[config.mk]
export PLATFORM = asap7
export DESIGN_NAME = tile_dma_flat
export DESIGN_NICKNAME = d
export VERILOG_FILES = /design/src/rtl/tile_dma_pkg.sv /design/src/rtl/tile_dma_if.sv /design/src/rtl/tile_dma_sync_2ff.sv /design/src/rtl/tile_dma.sv /design/src/flat_wrapper.sv
export SDC_FILE = /design/constraint.sdc
export NUM_CORES = 1
export LEC_CHECK = 0
export BUFFER_PORTS_ARGS = -buffer_cell BUFx2_ASAP7_75t_R
export CAP_MARGIN = 10
export CELL_PAD_IN_SITES_DETAIL_PLACEMENT = 0
export CELL_PAD_IN_SITES_GLOBAL_PLACEMENT = 1
export CORE_UTILIZATION = 49
export CORNER = BC
export CTS_BUF_LIST = BUFx4_ASAP7_75t_R
export DETAILED_ROUTE_END_ITERATION = 10
export PLACE_DENSITY_LB_ADDON = 0.12
export REMOVE_ABC_BUFFERS = 1
export SETUP_SLACK_MARGIN = 20.0
export SLEW_MARGIN = 20
export SYNTH_ARGS = -nofsm -noshare
export SYNTH_HDL_FRONTEND = slang
export SYNTH_HIERARCHICAL = 1
export SYNTH_MINIMUM_KEEP_SIZE = 0
export SYNTH_SLANG_ARGS = --single-unit
[constraint.sdc]
# times in ps, capacitances in fF
create_clock -name wclk -period 635 [get_ports wclk]
set_clock_uncertainty 10 [all_clocks]
set_input_delay 127 -clock wclk [delete_from_list [all_inputs] [get_ports wclk]]
set_output_delay 127 -clock wclk [all_outputs]
set_load 2 [all_outputs]
[src/rtl/tile_dma_pkg.sv]
// Shared video package: tile-map geometry and the tile-attribute DMA state encoding.
package tile_dma_pkg;

    localparam int TILES_H    = 28;
    localparam int TILES_V    = 19;
    localparam int TATTR_SIZE = 1024;

    typedef enum logic [2:0] {
        ST_IDLE     = 3'd0,
        ST_WAIT_VBL = 3'd1,
        ST_FETCH    = 3'd2,
        ST_WRITE    = 3'd3,
        ST_DONE     = 3'd4
    } dma_state_e;

endpackage

[src/rtl/tile_dma_if.sv]
// Tile DMA bus bundle: word-read channel to system memory plus the attribute-RAM write port.
interface tile_dma_if #(
    parameter int TATTR_AW = 10,
    parameter int MEM_AW   = 32
);
    logic                mem_req;
    logic [MEM_AW-1:0]   mem_addr;
    logic                mem_ack;
    logic [31:0]         mem_rdata;
    logic [TATTR_AW-1:0] tattr_addr;
    logic [7:0]          tattr_wdata;
    logic                tattr_wenable;

    modport master (
        output mem_req, mem_addr, tattr_addr, tattr_wdata, tattr_wenable,
        input  mem_ack, mem_rdata
    );

    modport slave (
        input  mem_req, mem_addr, tattr_addr, tattr_wdata, tattr_wenable,
        output mem_ack, mem_rdata
    );
endinterface

[src/rtl/tile_dma_sync_2ff.sv]
// Two-flop level synchronizer for the vertical-blank crossing.
// Only built when TILE_DMA_VSYNC_EN is defined; otherwise no such flops exist.
`ifdef TILE_DMA_VSYNC_EN
module sync_2ff (
    input  logic wclk,
    input  logic rst_n,
    input  logic d,
    output logic q
);
    logic meta;

    always_ff @(posedge wclk or negedge rst_n) begin
        if (!rst_n) begin
            meta <= 1'b0;
            q    <= 1'b0;
        end else begin
            meta <= d;
            q    <= meta;
        end
    end
endmodule
`endif

[src/rtl/tile_dma.sv]
// Tile-attribute DMA: copies a byte run from system memory into the tile-attribute RAM.
// Define TILE_DMA_VSYNC_EN to hold each launch until the next vertical-blank rising edge.
module tile_dma
    import tile_dma_pkg::*;
#(
    parameter int TATTR_AW = 10,
    parameter int MEM_AW   = 32
) (
    input  logic                wclk,
    input  logic                rst_n,
    input  logic [MEM_AW-1:0]   cfg_src,
    input  logic [TATTR_AW-1:0] cfg_dst,
    input  logic [TATTR_AW:0]   cfg_len,
    input  logic                start,
    input  logic                vblank_async,
    output logic                busy,
    output logic                done_irq,
    tile_dma_if.master          bus
);

    localparam logic [MEM_AW-1:0]   WORD_MASK = ~MEM_AW'(3);
    localparam logic [TATTR_AW:0]   LEN_MAX   = {1'b1, {TATTR_AW{1'b0}}};

    dma_state_e          state_q, state_d;
    logic [MEM_AW-1:0]   src_q;
    logic [TATTR_AW-1:0] dst_q;
    logic [TATTR_AW-1:0] wa_q;
    logic [TATTR_AW:0]   rem_q;
    logic [1:0]          bidx_q;
    logic [31:0]         word_q;
    logic                done_q;
    logic [TATTR_AW:0]   len_clamped;
    logic                last_byte;
    logic                word_end;
    logic                vbl_rise;

`ifdef TILE_DMA_VSYNC_EN
    logic vbl_s, vbl_s_q;

    sync_2ff u_vbl_sync (
        .wclk  (wclk),
        .rst_n (rst_n),
        .d     (vblank_async),
        .q     (vbl_s)
    );

    always_ff @(posedge wclk or negedge rst_n) begin
        if (!rst_n) vbl_s_q <= 1'b0;
        else        vbl_s_q <= vbl_s;
    end

    assign vbl_rise = vbl_s & ~vbl_s_q;
    localparam dma_state_e LAUNCH_ST = ST_WAIT_VBL;
`else
    logic unused_vbl;
    assign unused_vbl = vblank_async;
    assign vbl_rise   = 1'b0;
    localparam dma_state_e LAUNCH_ST = ST_FETCH;
`endif

    // Lengths beyond the RAM size would only rewrite the same entries again.
    assign len_clamped = (cfg_len[TATTR_AW] && |cfg_len[TATTR_AW-1:0]) ? LEN_MAX : cfg_len;
    assign last_byte   = (rem_q == (TATTR_AW+1)'(1));
    assign word_end    = (bidx_q == 2'd3);

    always_ff @(posedge wclk or negedge rst_n) begin
        if (!rst_n) state_q <= ST_IDLE;
        else        state_q <= state_d;
    end

    always_comb begin
        state_d = state_q;
        unique case (state_q)
            ST_IDLE:     if (start) state_d = (len_clamped == '0) ? ST_DONE : LAUNCH_ST;
            ST_WAIT_VBL: if (vbl_rise) state_d = ST_FETCH;
            ST_FETCH:    if (bus.mem_ack) state_d = ST_WRITE;
            ST_WRITE: begin
                if (last_byte)     state_d = ST_DONE;
                else if (word_end) state_d = ST_FETCH;
            end
            ST_DONE:     state_d = ST_IDLE;
            default:     state_d = ST_IDLE;
        endcase
    end

    always_comb begin
        busy              = (state_q != ST_IDLE);
        bus.mem_req       = (state_q == ST_FETCH);
        bus.tattr_wenable = (state_q == ST_WRITE);
        bus.mem_addr      = src_q;
        bus.tattr_addr    = wa_q;
        bus.tattr_wdata   = word_q[7:0];
        done_irq          = done_q;
    end

    // wa_q/word_q are frozen on the final byte so the RAM port holds its last write.
    always_ff @(posedge wclk or negedge rst_n) begin
        if (!rst_n) begin
            src_q  <= '0;
            dst_q  <= '0;
            wa_q   <= '0;
            rem_q  <= '0;
            bidx_q <= '0;
            word_q <= '0;
            done_q <= 1'b0;
        end else begin
            done_q <= (state_q == ST_DONE);
            unique case (state_q)
                ST_IDLE: begin
                    if (start) begin
                        src_q <= cfg_src & WORD_MASK;
                        dst_q <= cfg_dst;
                        rem_q <= len_clamped;
                    end
                end
                ST_FETCH: begin
                    if (bus.mem_ack) begin
                        word_q <= bus.mem_rdata;
                        wa_q   <= dst_q;
                        bidx_q <= 2'd0;
                    end
                end
                ST_WRITE: begin
                    rem_q  <= rem_q - 1'b1;
                    bidx_q <= bidx_q + 1'b1;
                    if (word_end) src_q <= src_q + MEM_AW'(4);
                    if (last_byte || word_end) begin
                        dst_q <= wa_q + 1'b1;
                    end else begin
                        wa_q   <= wa_q + 1'b1;
                        word_q <= {8'h00, word_q[31:8]};
                    end
                end
                default: ;
            endcase
        end
    end

endmodule
[src/flat_wrapper.sv]
// flat-port wrapper written by rule: the top's interface ports become plain ports
module tile_dma_flat import tile_dma_pkg::*;
#(
    parameter int TATTR_AW = 10,
    parameter int MEM_AW   = 32
)
  (wclk, rst_n, cfg_src, cfg_dst, cfg_len, start, vblank_async, busy, done_irq, bus_mem_req, bus_mem_addr, bus_tattr_addr, bus_tattr_wdata, bus_tattr_wenable, bus_mem_ack, bus_mem_rdata);
  tile_dma_if #(.TATTR_AW(TATTR_AW), .MEM_AW(MEM_AW)) bus_i ();
  input  logic wclk;
  input  logic rst_n;
  input  logic [MEM_AW-1:0] cfg_src;
  input  logic [TATTR_AW-1:0] cfg_dst;
  input  logic [TATTR_AW:0] cfg_len;
  input  logic start;
  input  logic vblank_async;
  output logic busy;
  output logic done_irq;
  output wire logic [$bits(bus_i.mem_req)-1:0] bus_mem_req;
  output wire logic [$bits(bus_i.mem_addr)-1:0] bus_mem_addr;
  output wire logic [$bits(bus_i.tattr_addr)-1:0] bus_tattr_addr;
  output wire logic [$bits(bus_i.tattr_wdata)-1:0] bus_tattr_wdata;
  output wire logic [$bits(bus_i.tattr_wenable)-1:0] bus_tattr_wenable;
  input wire logic [$bits(bus_i.mem_ack)-1:0] bus_mem_ack;
  input wire logic [$bits(bus_i.mem_rdata)-1:0] bus_mem_rdata;
  assign bus_mem_req = bus_i.mem_req;
  assign bus_mem_addr = bus_i.mem_addr;
  assign bus_tattr_addr = bus_i.tattr_addr;
  assign bus_tattr_wdata = bus_i.tattr_wdata;
  assign bus_tattr_wenable = bus_i.tattr_wenable;
  assign bus_i.mem_ack = bus_mem_ack;
  assign bus_i.mem_rdata = bus_mem_rdata;
  tile_dma #(.TATTR_AW(TATTR_AW), .MEM_AW(MEM_AW)) u_core (.wclk(wclk), .rst_n(rst_n), .cfg_src(cfg_src), .cfg_dst(cfg_dst), .cfg_len(cfg_len), .start(start), .vblank_async(vblank_async), .busy(busy), .done_irq(done_irq), .bus(bus_i));
endmodule
==> results of run 1 <==
## worst max path at each step
stage | startpoint | depth (start not counted) | slack [ps] | to
6_report | u_core/state_q[1] | 4 | 215 | bus_tattr_wenable
5_1_grt | u_core/state_q[1] | 4 | 204 | bus_tattr_wenable
4_1_cts | u_core/state_q[1] | 4 | 217 | bus_tattr_wenable
3_5_place_dp | start | 5 | 249 | u_core/dst_q[2]
3_3_place_gp | start | 6 | 251 | u_core/bus.mem_addr[26]
2_1_floorplan | u_core/state_q[1] | 6 | -230 | u_core/bus.tattr_addr[2]
## where the power goes
part | total, mW | switching [mW] | internal [mW]
combinational | 0.0313 | 0.0179 | 0.0134
sequential | 0.160 | 0 | 0.160
clock | 0.131 | 0.0891 | 0.0419
total | 0.322 | 0.107 | 0.215
## metrics by stage
| stage | instances | cell area (sq um) | hold slack [ps] | utilization [%] | worst slack (ps) |
|---|---|---|---|---|---|
| floorplan | 726 | 91.3 | 27.2 | - | -230 |
| global placement | 968 | 105 | 28.3 | 57.1 | 251 |
| detailed placement | 968 | 105 | 28.7 | 57.1 | 249 |
| CTS | 984 | 107 | 29.1 | 58.0 | 217 |
| global route | 984 | 107 | 30.1 | 58.0 | 204 |
| finish | 984 | 107 | 29.0 | 58.0 | 215 |
## registers in the layout (all words and copies together) (netlist names)
| name | cells |
|---|---|
| u_core/state_q | 3 |
| u_core/bidx_q | 2 |
| u_core/bus.mem_addr | 30 |
| u_core/rem_q | 11 |
| u_core/word_q | 32 |
| u_core/done_irq | 1 |
| u_core/bus.tattr_addr | 10 |
| u_core/dst_q | 10 |
## cells by family after synthesis
group	Yosys count	share of synthesized area (%)
AOI/OAI and AO/OA	241	29.0
xor gates and xnor gates	3	0.540
buffers and inverters	148	9.37
DFF	99	40.9
other	2	0.0953
and+or+nand+nor	195	20.1
## layout make-up
| cell class | instances | area (sq um) |
|---|---|---|
| repair buffers | 142 | 10.5 |
| multi-input cells | 439 | 45.6 |
| flip-flops and latches | 99 | 37.5 |
| tie cells | 101 | 4.42 |
| well taps | 100 | 2.92 |
| clock inverters | 7 | 0.831 |
| fillers | 1032 | 77.1 |
| inverters | 87 | 3.83 |
| clock buffers | 9 | 0.919 |
## Yosys cell counts (9+ instances only)
library cell,n,area (sq um)
AND2x2,12,1.05
AND3x1,28,2.45
AND4x1,12,1.22
AO21x1,60,5.25
AO32x1,22,2.57
AOI21x1,40,4.67
BUFx2,48,3.50
BUFx3,10,0.875
DFFASRHQNx1,99,37.5
INVx1,86,3.76
NAND2x1,40,3.50
OA211x2,32,3.73
OA21x2,38,3.88
OAI21x1,19,2.22
OR2x2,14,1.22
OR3x1,36,3.15
OR4x1,24,2.45
OR5x1,9,1.05
## worst reg2reg max path: stages, from the launching register on
cell and delay, ps:
DFFASRHQNx1 74, NOR2x1 57, NAND2x2 15, BUFx6f 31
OR3x1 157, OAI21x1 7, AO22x1 21
## layer usage
metal | track usage, % | vias up
M1 | - | 2735
M2 | 25.0 | 4104
M3 | 20.0 | 581
M4 | 2.85 | 88
M5 | 3.58 | 0
M6 | 0 | 0
M7 | 0 | -
==> results_dict.tcl, run 1 <==
set metrics [dict create \
    clk_latency_ps 50 \
    async_reset_ff_share_pct 100 \
    syn_area_sq_um 91.8 \
    nets 969 \
    totalPowerFinal_uw 322 \
    max_stage_delay_ps 77 \
    ys_warn_count 33 \
    outcome "complete, but fails checks" \
    peakVddDrop_v 0.00151 \
    worstSetupStartpointType "flop" \
    area_growth_pct 16.1 \
    cts_max_path_buffers 2 \
    dr.pass1.iters 6 \
    reg2reg_depth 6 \
    cp.required_ps 498 \
    cp_top_family "simple AND/OR/NAND/NOR gates" \
    cts_tree "done" \
    wl_m2_um 808 \
    min_period_ps 420 \
    tightestPinTransition_ps 328 \
    synth.distinct_cells 38 \
    final_common_cell "BUFx2" \
    worstPathArrival_ps 283 \
    fp.dieH_um 15.7 \
    mostFrequentLayoutCells "BUFx2, DFFASRHQNx1, TIEHIx1, INVx1, AO21x1" \
    holdCritPathClass "flop to flop" \
    finalSetupViolCount 0 \
    via_per_inst 7.63 \
    dp_hpwl_mm 1.49 \
    fin_crit_sh_pct 66.1 \
    numCtsBuffers 9 \
    critical_path.slowest_cell "DFFASRHQNx1" \
    cts.sink_count 99 \
    rows 50 \
    root_buffer "BUFx4" \
    track_usage_pct 10.5 \
    n_antenna_cell 0 \
    cap_violations 0 \
    leakage_nw 60.8 \
    die_area_sq_um 246 \
    hold_depth 1 \
    cp.buffers_inverters 2 \
    die_w_um 15.7 \
    rsz0062_at_grt "false" \
    syn-instance-count 688 \
    synthFlopType "DFFASRHQNx1" \
    yosysSeqAreaShare_pct 40.9 \
    violations "max-slew violations" \
    wl_m3_mm 1.03 \
    post-cts-setup-buffer-count 0 \
    grt_overflow 0 \
    min_to "u_core/word_q[9]" \
    worstPathCellList "NOR2x1 -> NAND2x2 -> INVx2 -> BUFx2" \
    tns_ps 0 \
    maxSlewHeadroom_pct -2.57 \
    core-area_sq_um 184 \
    timing.rr.end "u_core/bus.tattr_addr[7]" \
    cts-resized-gates 0 \
    final_antenna_net_count 0 \
    wl_per_cell_um 2.22 \
    io_pins 144 \
    grt_max_degree 113 \
    pwr_density_cell_nw_per_um2 3020 \
    drive_gt1_share_pct 29.9 \
    vias 7508 \
    cts-htree-levels 3 \
    syn_area_per_cell_sq_um 0.133 \
    wl_m4_um 254 \
    grt_pass1_wl_mm 3.35 \
    synth_seq_cells 99 \
    cts.clk_slew.worst_paths_ps 24 \
    final_hold_viol_count 0 \
    criticalPathCategory "flop to primary output" \
    highest_layer "M5" \
    cp-end-kind "primary output" \
    ctsHoldBuffers 0 \
    io_buffers 138 \
    ff2ff_setup_slack_ps 252 \
    slew_viol_final 19 \
    drc 0 \
    drtIter0Drc 238 \
    grt_pass1_vias 6804 \
    r2r-start "u_core/state_q[0]" \
    cp_max_fo 29 \
    min_from "u_core/word_q[9]" \
    wirelength_mm 2.19 \
    clock.fmax_mhz 2380 \
    finalWeightedCongestion 0.570 \
    start_util_pct 50.0 \
]
No activity file was read; power rests on OpenSTA's default activity.
==> inputs of run 2 (changes only) <==
- ABC_AREA: unset -> 1
- CORE_UTILIZATION: 49 -> 46
- clock period: 635 -> 425 ps (I/O delays scaled with it)
==> results_dict.tcl, run 2 <==
set metrics [dict create \
    outcome "finished, final reports clean" \
    cts-htree-levels 3 \
    final_area_sq_um 117 \
    hold_depth 1 \
    drc 0 \
    grt_pass1_vias 6713 \
    cp.required_ps 453 \
    clk_latency_ps 51 \
    critPathLaunch "u_core/state_q[1]" \
    wl_m4_um 137 \
    largest_reg_flops 32 \
    n_antenna_cell 0 \
    synth.distinct_cells 33 \
    place_inst 1090 \
    syn-instance-count 778 \
    synth_common_cells "NAND2x1, NOR2x1, DFFASRHQNx1" \
    wl_m3_um 961 \
    criticalPathCategory "flop to flop" \
    finalWeightedCongestion 0.544 \
    finalSetupViolCount 0 \
    synth_area_leader_cell "DFFASRHQNx1" \
    post-cts-setup-buffer-count 0 \
    area_growth_pct 17.5 \
    nets 1083 \
    worstPathArrival_ps 389 \
    wl_per_cell_um 1.84 \
    mostFrequentLayoutCells "BUFx2, NAND2x1, NOR2x1, DFFASRHQNx1, TIEHIx1" \
    cp_max_fo 25 \
    leakage_nw 54.0 \
    io_pins 144 \
    worstSetupStartpointType "flop" \
    cts.clk_slew.worst_paths_ps 23 \
    core-area_sq_um 213 \
    cap_violations 0 \
    wirelength_mm 2.03 \
    drive_gt1_share_pct 25.2 \
    seqCellArea_sq_um 37.5 \
    track_usage_pct 8.89 \
    via_per_inst 6.47 \
    final_antenna_net_count 0 \
    min_period_ps 361 \
    clock.fmax_mhz 2770 \
    die_area_sq_um 279 \
    root_buffer "BUFx4" \
    peakVddDrop_v 0.00457 \
    syn_area_per_cell_sq_um 0.128 \
    rows 54 \
    multi_input_area_sq_um 54.3 \
    grt_max_degree 47 \
    holdCritPathClass "flop to flop" \
    slew_viol_final 0 \
    synth_seq_cells 99 \
    top_register "u_core/word_q" \
    min_from "u_core/dst_q[0]" \
    grt_pass1_wl_mm 3.25 \
    dp_hpwl_mm 1.51 \
    synth_area_leaders "DFFASRHQNx1, NAND2x1, NOR2x1" \
    io_buffers 138 \
    totalPowerFinal_mw 2.48 \
    ff2ff_setup_slack_ps 64 \
    maxSlewHeadroom_pct 41.5 \
    rsz0062_at_grt "false" \
    cts.sink_count 99 \
    final_common_cell "BUFx2" \
    nFillCells 1315 \
    ys_warn_count 33 \
    timing.rr.end "u_core/dst_q[6]" \
    synth_top_area_share_pct 37.7 \
    highest_layer "M5" \
    wl_m2_um 844 \
    cts-resized-gates 0 \
    pwr_density_cell_nw_per_um2 21200 \
    cts_tree "done" \
    finalNonFillerCells 1106 \
    cts_max_path_buffers 2 \
    cp-end-kind "flop" \
    ctsHoldBuffers 0 \
    drtIter0Drc 102 \
    dr.pass1.iters 4 \
    yosysMostFrequentCell "NAND2x1" \
    reg2reg_depth 10 \
    syn_area_sq_um 99.5 \
    grt_overflow 0 \
    numCtsBuffers 9 \
    yosysSeqAreaShare_pct 37.7 \
    synthFlopType "DFFASRHQNx1" \
    vias 7156 \
    final_hold_viol_count 0 \
    tightestPinTransition_ps 187 \
    start_util_pct 46.6 \
    fin_crit_sh_pct 85.0 \
    async_reset_ff_share_pct 100 \
    min_to "u_core/dst_q[0]" \
    place_area_sq_um 115 \
    fp.dieH_um 16.7 \
    r2r-start "u_core/state_q[1]" \
    die_w_um 16.7 \
]
## run 2: per-layer routing
layer / global-route usage (%) / up-vias
M2: 21.2 / 3919
M1: - / 2835
M6: 0 / 0
M7: 0 / -
M3: 17.0 / 307
M4: 2.21 / 95
M5: 3.31 / 0
## run 2: worst max-delay path, stage by stage (launching register included)
cell	delay (ps)
DFFASRHQNx1	62
INVx2	16
NAND2x2	12
NOR2x2	20
BUFx3	39
OAI21x1	30
AOI21x1	35
NOR2x1	52
INVx1	45
NAND2x1	13
OAI21x1	7
## run 2: worst max-delay path by stage
| stage | end | slack, ps | depth (start not counted) |
|---|---|---|---|
| floorplan | u_core/bus.mem_addr[14] | -101 | 7 |
| global placement | u_core/bus.mem_addr[29] | 62 | 9 |
| detailed placement | u_core/bus.mem_addr[29] | 60 | 9 |
| CTS | u_core/dst_q[5] | 60 | 10 |
| global route | u_core/dst_q[6] | 46 | 10 |
| finish | u_core/dst_q[6] | 64 | 10 |
## run 2: per-stage QoR
step	utilization [%]	TNS, ps	setup WS (ps)	hold WS (ps)
2_1_floorplan	-	-3573	-101	26.8
3_3_place_gp	53.9	0	61.8	27.9
3_5_place_dp	53.9	0	59.7	28.1
4_1_cts	54.8	0	60.1	28.8
5_1_grt	54.8	0	46.1	29.5
6_report	54.8	0	63.8	28.6
## run 2: report_power, final
group / switching (mW) / internal [mW] / total (mW)
clock network: 0.134 / 0.0675 / 0.201
registers: 0.184 / 0.599 / 0.783
logic: 0.866 / 0.631 / 1.50
## run 2: cell families after synthesis
kind of cell / Yosys count / synth area share, %
buf+inv: 139 / 7.74
xor+xnor: 5 / 0.806
other cells: 2 / 0.0879
compound gates: 247 / 27.2
flops: 99 / 37.7
simple gates: 286 / 26.5
## run 2: final cells by class
class	count	share of cell area [%]
Timing Repair Buffer	150	9.75
Inverter	94	3.54
Tap cell	108	2.69
Clock buffer	10	0.873
Tie cell	101	3.78
Multi-Input combinational cell	538	46.4
Clock inverter	6	0.848
Sequential cell	99	32.1
==> inputs of run 3 (changes only) <==
- ABC_AREA: 1 -> 0
- CORE_UTILIZATION: 46 -> 45
- clock period: 425 -> 360 ps (I/O delays scaled with it)
==> results_dict.tcl, run 3 (synthesized netlist as in run 1, its figures left out) <==
set metrics [dict create \
    core-area_sq_um 199 \
    dr.pass1.iters 4 \
    rsz0062_at_grt "false" \
    area_growth_pct 19.2 \
    finalWeightedCongestion 0.565 \
    place_inst 986 \
    fp.dieH_um 16.3 \
    pre_cts_slack_ps 67.5 \
    post-route-util_pct 54.8 \
    wirelength_mm 2.20 \
    largest_reg_flops 32 \
    numCtsBuffers 9 \
    grt_overflow 0 \
    final_common_cell "BUFx2" \
    maxSlewHeadroom_pct 49.3 \
    rows 52 \
    die_w_um 16.3 \
    grt_pass1_wl_mm 3.46 \
    cp.required_ps 278 \
    fin_hold_ws_ps 19.7 \
    start_util_pct 46.0 \
    worstSetupStartpointType "flop" \
    track_usage_pct 10.0 \
    vias 7604 \
    final_area_sq_um 109 \
    fin_crit_sh_pct 89.3 \
    slew_viol_final 0 \
    criticalPathCategory "flop to primary output" \
    cts.clk_slew.worst_paths_ps 27 \
    drc 0 \
    top_register "u_core/word_q" \
    root_buffer "BUFx4" \
    finalNonFillerCells 1006 \
    pwr_density_cell_nw_per_um2 5550 \
    cts_max_path_buffers 2 \
    io_buffers 138 \
    wl_per_cell_um 2.19 \
    io_pins 144 \
    die_area_sq_um 265 \
    holdCritPathClass "primary input to asynchronous set/reset pin" \
    cp-end-kind "primary output" \
    leakage_nw 63.8 \
    mostFrequentLayoutCells "BUFx2, DFFASRHQNx1, TIEHIx1, INVx1, AO21x1" \
    cap_violations 0 \
    nets 987 \
    worstPathArrival_ps 239 \
    final_hold_viol_count 0 \
    fin_ws_ps 38.6 \
    cts-resized-gates 0 \
    finalSetupViolCount 0 \
    grt_pass1_vias 7020 \
    final_antenna_net_count 0 \
    outcome "finished, final reports clean" \
    dp_hpwl_mm 1.54 \
    min_period_ps 321 \
    via_per_inst 7.56 \
    nFillCells 1115 \
    cp_max_fo 49 \
    cts.sink_count 99 \
    drtIter0Drc 201 \
    grt_max_degree 113 \
    cts-htree-levels 3 \
    cts_tree "done" \
    place_area_sq_um 106 \
    clk_latency_ps 52 \
    n_antenna_cell 0 \
    peakVddDrop_v 0.00219 \
    drive_gt1_share_pct 31.3 \
    reg2reg_depth 6 \
    tightestPinTransition_ps 162 \
    clock.fmax_mhz 3110 \
]
-- run 3: power by group --
part           switching, mW  internal [mW]
Sequential                 0          0.282
Combinational         0.0313         0.0240
Clock                  0.184         0.0858
Total                  0.215          0.391
-- run 3: repair_timing --
item / CTS / global route
setup endpoints to repair: 0 / 1
hold buffers: 0 / 0
setup buffers: 0 / 4
-- run 3: critical path, cell delays in order, from the launching register on --
cell and delay [ps]:
DFFASRHQNx1 75, NOR2x1 26, NAND2x2 15, INVx2 8, BUFx6f 26, BUFx2 27
-- run 3: per-layer routing --
metal	up-vias	wire, um	share of wire [%]	GRT usage [%]
M7	-	0	0	0
M6	0	0	0	0
M5	0	87	3.9	3.14
M4	90	201	9.1	2.46
M3	478	1060	48	19.9
M2	4265	854	39	23.4
M1	2771	-	-	-
-- run 3: metrics by stage --
step / total power, mW / TNS [ps]
2_1_floorplan: 0.312 / -37213
3_3_place_gp: 0.346 / 0
3_5_place_dp: 0.346 / 0
4_1_cts: 0.609 / 0
5_1_grt: 0.625 / 0
6_report: 0.607 / 0
-- run 3: area by class of cell --
class / count / area (sq um) / share of cell area (%)
multi-input combinational: 439 / 45.6 / 41.7
sequential: 99 / 37.5 / 34.3
tie: 101 / 4.42 / 4.04
clock buffer: 9 / 0.919 / 0.840
tap: 104 / 3.03 / 2.77
clock inverter: 7 / 1.87 / 1.71
timing repair buffer: 160 / 12.2 / 11.1
inverter: 87 / 3.83 / 3.51
-- run 3: final timing paths --
check / startpoint / end / slack, ps
setup / recovery: u_core/state_q[0] / bus_tattr_wenable / 39
min in group wclk: bus_mem_rdata[25] / u_core/word_q[25] / 21
setup reg to reg: u_core/state_q[0] / u_core/dst_q[5] / 63
hold / removal: rst_n / u_core/word_q[17] / 20
max in group asynchronous: rst_n / u_core/bus.mem_addr[3] / 229
hold reg to reg: u_core/word_q[22] / u_core/word_q[22] / 29
